`src/rtl/symbol_sequencer.sv`:
```
// symbol_sequencer
//   Source side of the symbol-counting game. Draws a pseudo-random symbol
//   stream from a free-running 16-bit Galois LFSR. Each symbol is shown for
//   DWELL_CYCLES, followed by GAP_CYCLES of blank. The block counts how many
//   times the latched magic symbol is emitted, and frames each round with
//   single-cycle start/stop pulses.
//
// Ports
//   Clk100M          in   system clock, rising edge
//   Reset            in   asynchronous active-high reset
//   go               in   request a new round (honoured only in IDLE/DONE)
//   magicSymbol      in   target symbol, latched when a round launches
//   symbol           out  currently displayed symbol code
//   symbolValid      out  high while a symbol is displayed
//   start            out  one-cycle pulse on the first cycle of a round
//   stop             out  one-cycle pulse on the first DONE cycle
//   magicSymbolCount out  magic symbols emitted this round (saturates at 255)
//   busy             out  high while a round is in progress
//   done             out  high after a round completes, until the next go
//
// Optional build macro
//   SYMSEQ_NO_REPEAT_EN : when defined, a draw that equals the previously
//   displayed symbol is bumped by one (mod 2^SYMBOL_W). This never applies
//   to the first symbol of a round.
//
// State | meaning
//   IDLE | waiting for go after reset
//   SHOW | symbol displayed, dwell timer running
//   GAP  | blank between symbols, gap timer running
//   DONE | round finished, count and symbol held

module symbol_sequencer #(
  parameter int          SYMBOL_W     = 3,
  parameter int          NUM_SYMBOLS  = 16,
  parameter int          DWELL_CYCLES = 50000000,
  parameter int          GAP_CYCLES   = 10000000,
  parameter logic [15:0] LFSR_SEED    = 16'hACE1
) (
  input  logic                Clk100M,
  input  logic                Reset,
  input  logic                go,
  input  logic [SYMBOL_W-1:0] magicSymbol,
  output logic [SYMBOL_W-1:0] symbol,
  output logic                symbolValid,
  output logic                start,
  output logic                stop,
  output logic [7:0]          magicSymbolCount,
  output logic                busy,
  output logic                done
);

  typedef enum logic [1:0] {IDLE, SHOW, GAP, DONE} state_t;

  localparam logic [31:0] DWELL_LOAD = 32'(DWELL_CYCLES - 1);
  localparam logic [31:0] GAP_LOAD   = 32'(GAP_CYCLES - 1);
  localparam logic [7:0]  LAST_IDX   = 8'(NUM_SYMBOLS - 1);

  state_t              state, state_next;
  logic [15:0]         lfsr, lfsr_next;
  logic [31:0]         timer, timer_next;
  logic [7:0]          idx, idx_next;
  logic [SYMBOL_W-1:0] magic, magic_next;
  logic [SYMBOL_W-1:0] symbol_next, raw_draw, draw;
  logic [7:0]          count_next;
  logic                start_next, stop_next;

  // Right-shifting Galois form; it runs in every state, so round content
  // depends on when go arrives.
  assign lfsr_next = {1'b0, lfsr[15:1]} ^ (lfsr[0] ? 16'hB400 : 16'h0000);
  assign raw_draw  = lfsr[SYMBOL_W-1:0];

`ifdef SYMSEQ_NO_REPEAT_EN
  // Draws taken in GAP are always idx>0. The register symbol still holds
  // the previously displayed value.
  assign draw = (state == GAP && raw_draw == symbol) ? raw_draw + SYMBOL_W'(1) : raw_draw;
`else
  assign draw = raw_draw;
`endif

  assign symbolValid = (state == SHOW);
  assign busy        = (state == SHOW) || (state == GAP);
  assign done        = (state == DONE);

  always_comb begin
    state_next  = state;
    timer_next  = timer;
    idx_next    = idx;
    magic_next  = magic;
    symbol_next = symbol;
    count_next  = magicSymbolCount;
    start_next  = 1'b0;
    stop_next   = 1'b0;
    case (state)
      IDLE, DONE: begin
        if (go) begin
          state_next  = SHOW;
          timer_next  = DWELL_LOAD;
          idx_next    = 8'd0;
          magic_next  = magicSymbol;
          symbol_next = draw;
          count_next  = (draw == magicSymbol) ? 8'd1 : 8'd0;
          start_next  = 1'b1;
        end
      end
      SHOW: begin
        if (timer == 32'd0) begin
          state_next = GAP;
          timer_next = GAP_LOAD;
        end else begin
          timer_next = timer - 32'd1;
        end
      end
      GAP: begin
        if (timer == 32'd0) begin
          if (idx < LAST_IDX) begin
            state_next  = SHOW;
            timer_next  = DWELL_LOAD;
            idx_next    = idx + 8'd1;
            symbol_next = draw;
            if (draw == magic && magicSymbolCount != 8'hFF)
              count_next = magicSymbolCount + 8'd1;
          end else begin
            state_next = DONE;
            stop_next  = 1'b1;
          end
        end else begin
          timer_next = timer - 32'd1;
        end
      end
      default: state_next = IDLE;
    endcase
  end

  always_ff @(posedge Clk100M or posedge Reset) begin
    if (Reset) begin
      state            <= IDLE;
      lfsr             <= LFSR_SEED;
      timer            <= 32'd0;
      idx              <= 8'd0;
      magic            <= '0;
      symbol           <= '0;
      magicSymbolCount <= 8'd0;
      start            <= 1'b0;
      stop             <= 1'b0;
    end else begin
      state            <= state_next;
      lfsr             <= lfsr_next;
      timer            <= timer_next;
      idx              <= idx_next;
      magic            <= magic_next;
      symbol           <= symbol_next;
      magicSymbolCount <= count_next;
      start            <= start_next;
      stop             <= stop_next;
    end
  end

endmodule

```
`config.mk`:
```
export PLATFORM = ihp-sg13g2
export DESIGN_NAME = symbol_sequencer
export DESIGN_NICKNAME = d
export VERILOG_FILES = /design/src/rtl/symbol_sequencer.sv
export SDC_FILE = /design/constraint.sdc
export NUM_CORES = 1
export LEC_CHECK = 0
export ABC_CLOCK_PERIOD_IN_PS = 3700
export BUFFER_PORTS_ARGS = -buffer_cell sg13g2_buf_2
export CAP_MARGIN = 40
export CORE_MARGIN = 20
export CORE_UTILIZATION = 29
export DETAILED_ROUTE_END_ITERATION = 8
export PLACE_DENSITY_LB_ADDON = 0.05
export SLEW_MARGIN = 10
export SYNTH_ARGS = -nofsm -noshare
export SYNTH_HDL_FRONTEND = slang
export SYNTH_SLANG_ARGS = --single-unit
```
`constraint.sdc`:
```
create_clock -name Clk100M -period 3.7 [get_ports Clk100M]
set_input_delay 0.185 -clock Clk100M [delete_from_list [all_inputs] [get_ports Clk100M]]
set_output_delay 0.185 -clock Clk100M [all_outputs]
set_load 0.005 [all_outputs]
```
## Yosys cells after proc, flatten, opt, wreduce, memory -nomap -nowiden

Cells that the tools add are included.

| storage, ports and cells | value |
|---|---|
| output and inout bits | 16 |
| register bits | 74 |
| input bits | 6 |

| cells by class | value |
|---|---|
| multiplexer cells | 30 |
| add/sub/neg operators | 3 |
| eq/ne operators | 12 |
| reduce and logical (&&, ||, !) cells | 11 |
| bitwise logic cells | 1 |
| magnitude comparators | 1 |

Operators with widths:

| cell | number |
|---|---|
| $mux W32 | 4 |
| $pmux W32 S3 | 1 |
| $mux W8 | 7 |
| $logic_not A32 Y1 | 1 |
| $pmux W8 S2 | 2 |
| $sub A32 B1 Y32 const B | 1 |
| $add A8 B1 Y8 const B | 2 |
| $mux W16 | 1 |
| $xor A15 B16 Y16 | 1 |
| $mux W3 | 3 |
| $lt A8 B4 Y1 const B | 1 |
| $mux W2 | 4 |
| $ne A2 B1 Y1 const B | 4 |
| $ne A8 B8 Y1 const B | 1 |
| $eq A3 B3 Y1 | 2 |
| $mux W1 | 6 |
| $pmux W2 S3 | 1 |
| $pmux W3 S2 | 1 |
| $reduce_and A5 Y1 | 1 |
| $eq A2 B2 Y1 const B | 2 |
| $reduce_and A2 Y1 | 2 |
| $reduce_and A4 Y1 | 1 |
| $ne A3 B2 Y1 const B | 1 |
| $reduce_and A3 Y1 | 1 |
| 7 further kinds | 7 |

## Longest topological paths before layout

Gate-level depths: netlist (run 1).

| logic depth | value |
|---|---|
| word-level depth | 6 |
| mapped depth | 10 |

## Worst setup path after synthesis (run 1)

OpenSTA, ideal clock, no wires.

| timing path | value |
|---|---|
| kind | reg-to-reg |
| start | register timer[0] |
| end | register timer[25] |
| arrival | 1229 ps |
| stages on the path, launching flop included | 7 |
| setup time | 138 ps |
| path slack | 2333 ps |
| period minus slack after synthesis | 1367 ps |
| buffers on the path | 1 |
| cells stage by stage | dfrbpq_1 > nor4_2 > nand4_1 > buf_1 > nor4_2 > mux2_1 > a221oi_1 |

| on the way | value |
|---|---|
| cells in the longest elaborated chain, start to end | 3 |
| elaborated cells between the ends (all ways) | 7 |
| those cells by class | add/sub: 1; eq/ne: 1; mux: 3; reduce/logical: 2 |

RTL lines:

| element | line | RTL |
|---|---|---|
| from (decl) | 60 | `logic [31:0] timer, timer_next;` |
| from (signal assigned) | 148 | `timer <= timer_next;` |
| $sub A32 B1 Y32 or $logic_not A32 Y1 (tied branches) | - |  |
| $mux W32, or another cell as far along | 114 | `if (timer == 32'd0) begin` |
| $pmux W32 S3 or $reduce_and A2 Y1 (tied branches) | - |  |

Parallel ways exist; a longest one is shown, timed or not.
A chain may end at the register's enable or synchronous reset.

## Worst setup path after layout (run 1)

| timing path | value |
|---|---|
| start | register timer[0] |
| end | register timer[4] |

The elaborated chain is that of the path after synthesis.

==> metrics, run 1 <==
most common cell in the synthesized netlist dfrbpq_1; Worst setup SP type register; post-layout net count 466; DR WL/cell 29.20 µm; HP Class in2reg; fillers 1,519; gpl congestion 0.4575; CTS Sinks 74; critical path peak fanout 8; Metal4 usage 0; clock-pin transition on the worst setup and hold timing paths 0.03 ns; Synth area leaders dfrbpq_1 53%, o21ai_1 4.1%, nor3_1 3.6%, inv_1 3.1%, nor2_1 3.1%; initial antenna violation count 0; VDD IR max 0.002896 V; MaxCap Viol Count 0; first-pass GRT wire length 21.66 mm; CTS buffer count 17; final worst slack 1.663 ns; Netlist cell types 32; Layout Utilization 0.3400; max incr delay on CP 0.45 ns; Syn Nets 413; drt total wl 13.55 mm; cell count after synthesis 407; hpwl dp 10.02 mm; busiest metal layer after global routing Metal2; status complete, but fails checks; vias in the first global route 3,234; P per Cell Area 293.1 nW/µm²; setup violators final 0; crit path DAT 2.20 ns; Max Slew Vio Count 0; FF/Latch Area 3625 µm²; Final ANT Viol Nets 0; failing checks fanout limit; Final Cycle Share 0.5505; Setup CP Type reg2reg; Slew headroom 0.8033; # port buffers 21; die span in y 194.2 µm; via/cell ratio 6.720; Setup Skew 0.003465 ns; CP Capture Type register; io pins 22; area share of the largest cell type after synthesis 0.5258; core region area 23,220 µm²; die width 194.2 µm; H-Tree Depth 4; total grt overflow 0; mean area per synthesized cell 16.94 µm²; via total after detailed routing 3,118; Yosys top cell by area dfrbpq_1; Worst EP required 3.86 ns; CP max-delay cell nand4_1; pin count of the biggest net entering global routing 17; post-CTS sizing 0; Clock Tree Root buf_8; DRC violations left 0; Clock Tree Buf Depth 2; synth cell count leaders 74 x dfrbpq_1, 39 x inv_1, 31 x o21ai_1, 29 x nor2_1, 27 x nor3_1; RSZ-0062 raised after global routing false; Multi-input gate area 2854 µm²; Initial Utilization 0.2969; register area share after synthesis 0.5258; critical path cell sequence nor4_2 -> and4_1 -> nand4_1 -> nand2_1 -> buf_1 -> a221oi_1; Setup WS pre-CTS 1.614 ns; max-fanout violation count 1; fraction of layout cells with a size suffix above 1 0.09483; router iterations before antenna repair 4; Clk Latency, worst-skew pair 0.29 ns; 1st-iter DRT viols 170; Metal3 GRT Util 0.08996; Metal2 Track Usage GR 0.1180; gr usage total 0.05132; antenna cells 0; FF+latch count, synth 74; slew at the pin closest to its max-slew limit 0.4931 ns; hold buffers post-CTS 0; Synth warnings 1; cell area after synthesis 6895 µm²; CTS tree done; Leak Pwr 997.3 nW; Final Hold Viols 0; Die Area 37,710 µm²; Setup Buffers After CTS 0; # Taps 0; ys flop type dfrbpq_1; Setup TNS Final 0 ns; Area growth syn-to-layout 14.53%; post-layout min period 2.037 ns; Max Fclk 0.4909 GHz; row cnt 40
-- worst max-delay path, delay by kind of cell (launching register included) --
family	cells	cell delay (ns)
DFF	1	0.24
AOI/OAI and AO/OA	1	0.12
and+or+nand+nor	4	1.30
buffers and inverters	1	0.24
-- logic make-up after synthesis --
group,count (synthesis),share of synthesized area
compound gates,85,0.1281
flops,74,0.5258
mux,8,0.02105
simple gates,168,0.2353
xor+xnor,14,0.02948
buf+inv,58,0.06027
-- per-layer routing --
metal,wire length (µm),share of wire
Metal2,6919,0.51
Metal3,6544,0.48
Metal4,84,0.0062
Metal5,0,0
-- sequential cells by signal, indices dropped and copies added, names as in the netlist --
register          count
stop                  1
magic                 3
magicSymbolCount      8
start                 1
lfsr                 16
symbol                3
state                 2
idx                   8
timer                32
-- power breakdown --
part           total (mW)  switching [mW]  internal, mW
logic               0.170          0.0940        0.0758
registers            1.22          0.0568          1.16
clock network       0.926           0.274         0.651
-- final cells by class --
cell class,instances,share of cell area
clock inverter,6,0.004136
inverter,40,0.02780
multi-input combinational,275,0.3614
clock buffer,17,0.09490
timing repair buffer,52,0.05262
sequential,74,0.4591
-- through the flow --
stage	instances	instance area (µm²)	hold WS (ns)	total power, mW
after floorplan	407	6895	0.1836	1.335
after global placement	441	7114	0.1863	1.399
after detailed placement	441	7114	0.1863	1.398
after CTS	464	7896	0.08507	2.336
after global routing	464	7896	0.08739	2.402
final	464	7896	0.1032	2.314
-- final timing paths --
kind                                   to           start  cells past startpoint  slack (ns)
worst min-delay path             magic[2]  magicSymbol[2]                      2        0.10
max in group asynchronous       timer[11]           Reset                      6        2.53
worst min register to register    lfsr[5]         lfsr[6]                      0        0.19
worst max register to register   timer[4]        timer[0]                      6        1.66
worst max-delay path             timer[4]        timer[0]                      6        1.66
min in group asynchronous         lfsr[9]           Reset                      2        0.21
-- cell usage in the layout, fill, tap and decap left out --
| cell | n |
|---|---|
| dfrbpq_1 | 74 |
| and4_1 | 5 |
| or4_1 | 6 |
| nand2_2 | 1 |
| o21ai_1 | 31 |
| and2_1 | 11 |
| buf_2 | 21 |
| a22oi_1 | 16 |
| nor4_1 | 9 |
| and3_1 | 3 |
| buf_1 | 31 |
| nor4_2 | 4 |
| xnor2_1 | 8 |
| a221oi_1 | 12 |
| nand4_1 | 16 |
| nor3_1 | 27 |
| nand2b_1 | 6 |
| nand3b_1 | 1 |
| buf_8 | 1 |
| nand3_1 | 23 |
| a21o_1 | 5 |
| buf_16 | 16 |
| or2_1 | 3 |
| inv_2 | 1 |
| nor2_1 | 29 |
| xor2_1 | 6 |
| mux2_1 | 8 |
| inv_1 | 45 |
| or3_1 | 1 |
| nor2b_1 | 9 |
| a21oi_1 | 21 |
| nand2_1 | 14 |
Power figures use the tool's default switching activity.
==> inputs of run 2 (changes only) <==
--- a/config.mk
+++ b/config.mk
@@ -5,7 +5,8 @@
 export SDC_FILE = /design/constraint.sdc
 export NUM_CORES = 1
 export LEC_CHECK = 0
-export ABC_CLOCK_PERIOD_IN_PS = 3700
+export ABC_AREA = 1
+export ABC_CLOCK_PERIOD_IN_PS = 1850
 export BUFFER_PORTS_ARGS = -buffer_cell sg13g2_buf_2
 export CAP_MARGIN = 40
 export CORE_MARGIN = 20
==> constraint.sdc (replaced) <==
create_clock -name Clk100M -period 1.85 [get_ports Clk100M]
set_input_delay 0.0925 -clock Clk100M [delete_from_list [all_inputs] [get_ports Clk100M]]
set_output_delay 0.0925 -clock Clk100M [all_outputs]
set_load 0.005 [all_outputs]
==> run 2 against run 1 <==
- worst hold slack worse by 0.083 ns
- via count shrank 8.7%
- critical path type unchanged
- clock power grew 100%
- final area increased by 2.6%
- combinational power shrank 78%
- highest routed layer unchanged
- the run ends with fanout limit, setup timing unresolved
- power increased by 71%
- sequential power increased by 70%
==> metrics, run 2 <==
RR Endpoint idx[3]; CTS tree done; die span in y 188.0 µm; drt total wl 11.53 mm; Final Cycle Share 1.005; FF+latch count, synth 74; r2r setup slk -0.009 ns; Clock Tree Root buf_8; fraction of layout cells with a size suffix above 1 0.1899; # port buffers 21; gpl congestion 0.4875; Pwr Total 3.958 mW; gr usage total 0.04679; Final ANT Viol Nets 0; via total after detailed routing 2,846; FF/Latch Area 3629 µm²; die width 188.0 µm; final worst slack -0.008918 ns; Leak Pwr 869.8 nW; final hold slack 0.02028 ns; CTS buffer count 17; ys flop type dfrbpq_1; Inst Count DP 479; VDD IR max 0.007808 V; Syn Nets 412; CP Capture Type register; register area share after synthesis 0.5706; 1st-iter DRT viols 82; clock-pin transition on the worst setup and hold timing paths 0.03 ns; Yosys top cell by area dfrbpq_1; P per Cell Area 488.8 nW/µm²; pin count of the biggest net entering global routing 17; total grt overflow 0; Max Fclk 0.5379 GHz; Die Area 35,350 µm²; most frequent cells in the layout 73 x inv_1, 72 x dfrbpq_1, 52 x buf_1; Slew headroom 0.8991; max-fanout violation count 1; vias in the first global route 3,038; MaxCap Viol Count 0; Netlist cell types 25; router iterations before antenna repair 4; setup violators final 2; HP Class in2reg; initial antenna violation count 0; io pins 22; Synth area leaders dfrbpq_1 57%, nand2_1 7.5%, o21ai_1 6.0%, inv_1 5.8%, nor2_1 4.8%; Setup Skew 0.006728 ns; cell area after synthesis 6354 µm²; DRC violations left 0; most flop-heavy register timer; Top Registers timer x32, lfsr x16; Critical Path End idx[3]; critical path peak fanout 4; via/cell ratio 5.516; Clock Tree Buf Depth 2; core region area 21,240 µm²; post-layout net count 518; hpwl dp 8.317 mm; Multi-input gate area 2380 µm²; Layout Utilization 0.3813; R2R depth 14; fillers 1,346; launch point of the worst path timer[0]; Area growth syn-to-layout 27.44%; Initial Utilization 0.2992; commonest non-fill, non-tap cell in the layout inv_1; Final Hold Viols 0; row cnt 38; Largest register FFs 32; synth cell count leaders 74 x dfrbpq_1, 68 x inv_1, 66 x nand2_1, 42 x nor2_1, 42 x o21ai_1; CTS Sinks 74; crit path DAT 2.02 ns; first-pass GRT wire length 18.89 mm; most common cell in the synthesized netlist dfrbpq_1; cell count after synthesis 406; status complete, but fails checks; area share of the largest cell type after synthesis 0.5706; RSZ-0062 raised after global routing true; DR WL/cell 22.34 µm; Max Slew Vio Count 0; Setup TNS Final -0.01440 ns; Worst EP required 2.01 ns; # Taps 0; failing checks fanout limit, setup timing; H-Tree Depth 4; Setup CP Type reg2reg; Synth warnings 1; Clk Latency, worst-skew pair 0.29 ns; Critical R2R Launch timer[0]; post-layout min period 1.859 ns; antenna cells 0; Worst setup SP type register; non-filler cells, final 516; slew at the pin closest to its max-slew limit 0.2529 ns; mean area per synthesized cell 15.65 µm²
run 2: cell types whose count changed after synthesis, sizes merged, moves of 7 or more:
cell / before / now
o21ai: 31 / 42
nor2: 29 / 43
nand3: 23 / 8
a22oi: 16 / 7
nor4: 13 / 2
mux2: 8 / 1
nor3: 27 / 15
a221oi: 12 / 0
buf: 18 / 9
and2: 11 / 0
nand2: 15 / 68
inv: 40 / 69
run 2: worst min-delay path by stage:
stage	to	slack [ns]	depth (start not counted)	start
after floorplan	lfsr[2]	0.18	0	lfsr[3]
after global placement	lfsr[8]	0.19	0	lfsr[9]
after detailed placement	lfsr[6]	0.18	0	lfsr[7]
after CTS	magic[2]	0.006	3	magicSymbol[2]
after global routing	magic[2]	0.01	3	magicSymbol[2]
final	magic[2]	0.02	3	magicSymbol[2]
run 2: timing repair:
item                                   4_1_cts  5_1_grt
setup buffers                                9        7
endpoints found under the hold margin        2        0
pin swaps                                    3        3
setup endpoints to repair                   48       53
resized for setup                            5       23
hold buffers                                 2        0
run 2: cell families (layout without fill, tap and decap cells):
| group | after synthesis | after routing | share of synthesized area |
|---|---|---|---|
| and+or+nand+nor | 166 | 166 | 0.2147 |
| AOI/OAI and AO/OA | 75 | 75 | 0.1116 |
| muxes | 1 | 1 | 0.002856 |
| DFF | 74 | 74 | 0.5706 |
| buffers and inverters | 78 | 188 | 0.07282 |
| xor gates and xnor gates | 12 | 12 | 0.02741 |
run 2: final cells by class:
class | instances | share of cell area
clock inverters | 6 | 0.004033
multi-input cells | 254 | 0.2940
clock buffers | 17 | 0.09254
repair buffers | 96 | 0.1140
inverters | 69 | 0.04728
flip-flops and latches | 74 | 0.4481
run 2: power breakdown:
group	switching [mW]	internal, mW
registers	0	2.07
clock network	0.546	1.30
logic	0.0259	0.0107
total	0.572	3.39
run 2: stage by stage:
| stage | setup slack, ns | cell area, µm² |
|---|---|---|
| 3_5_place_dp | -0.05954 | 7071 |
| 5_1_grt | -0.2068 | 8098 |
| 3_3_place_gp | -0.007464 | 7071 |
| 2_1_floorplan | -0.1051 | 6481 |
| 6_report | -0.008918 | 8098 |
| 4_1_cts | -0.06501 | 7989 |
run 2: worst max-delay path, stage by stage (launching register included):
cell and delay [ns]:
dfrbpq_2 0.18, nor2_2 0.06, nand3_1 0.11, nor3_2 0.12, nand4_1 0.18, nor3_2 0.11, nand4_1 0.16, nor3_2 0.11
nand4_1 0.11, buf_2 0.12, buf_2 0.08, a21oi_2 0.09, nand2_2 0.10, buf_2 0.11, o21ai_1 0.09
run 2: routing by layer:
| layer | vias up | wire length [µm] | global-route usage |
|---|---|---|---|
| Metal4 | 0 | 128 | 0 |
| Metal3 | 22 | 5126 | 0.07593 |
| Metal1 | 1579 | - | - |
| Metal2 | 1245 | 6274 | 0.1155 |
| Metal5 | - | 0 | 0 |
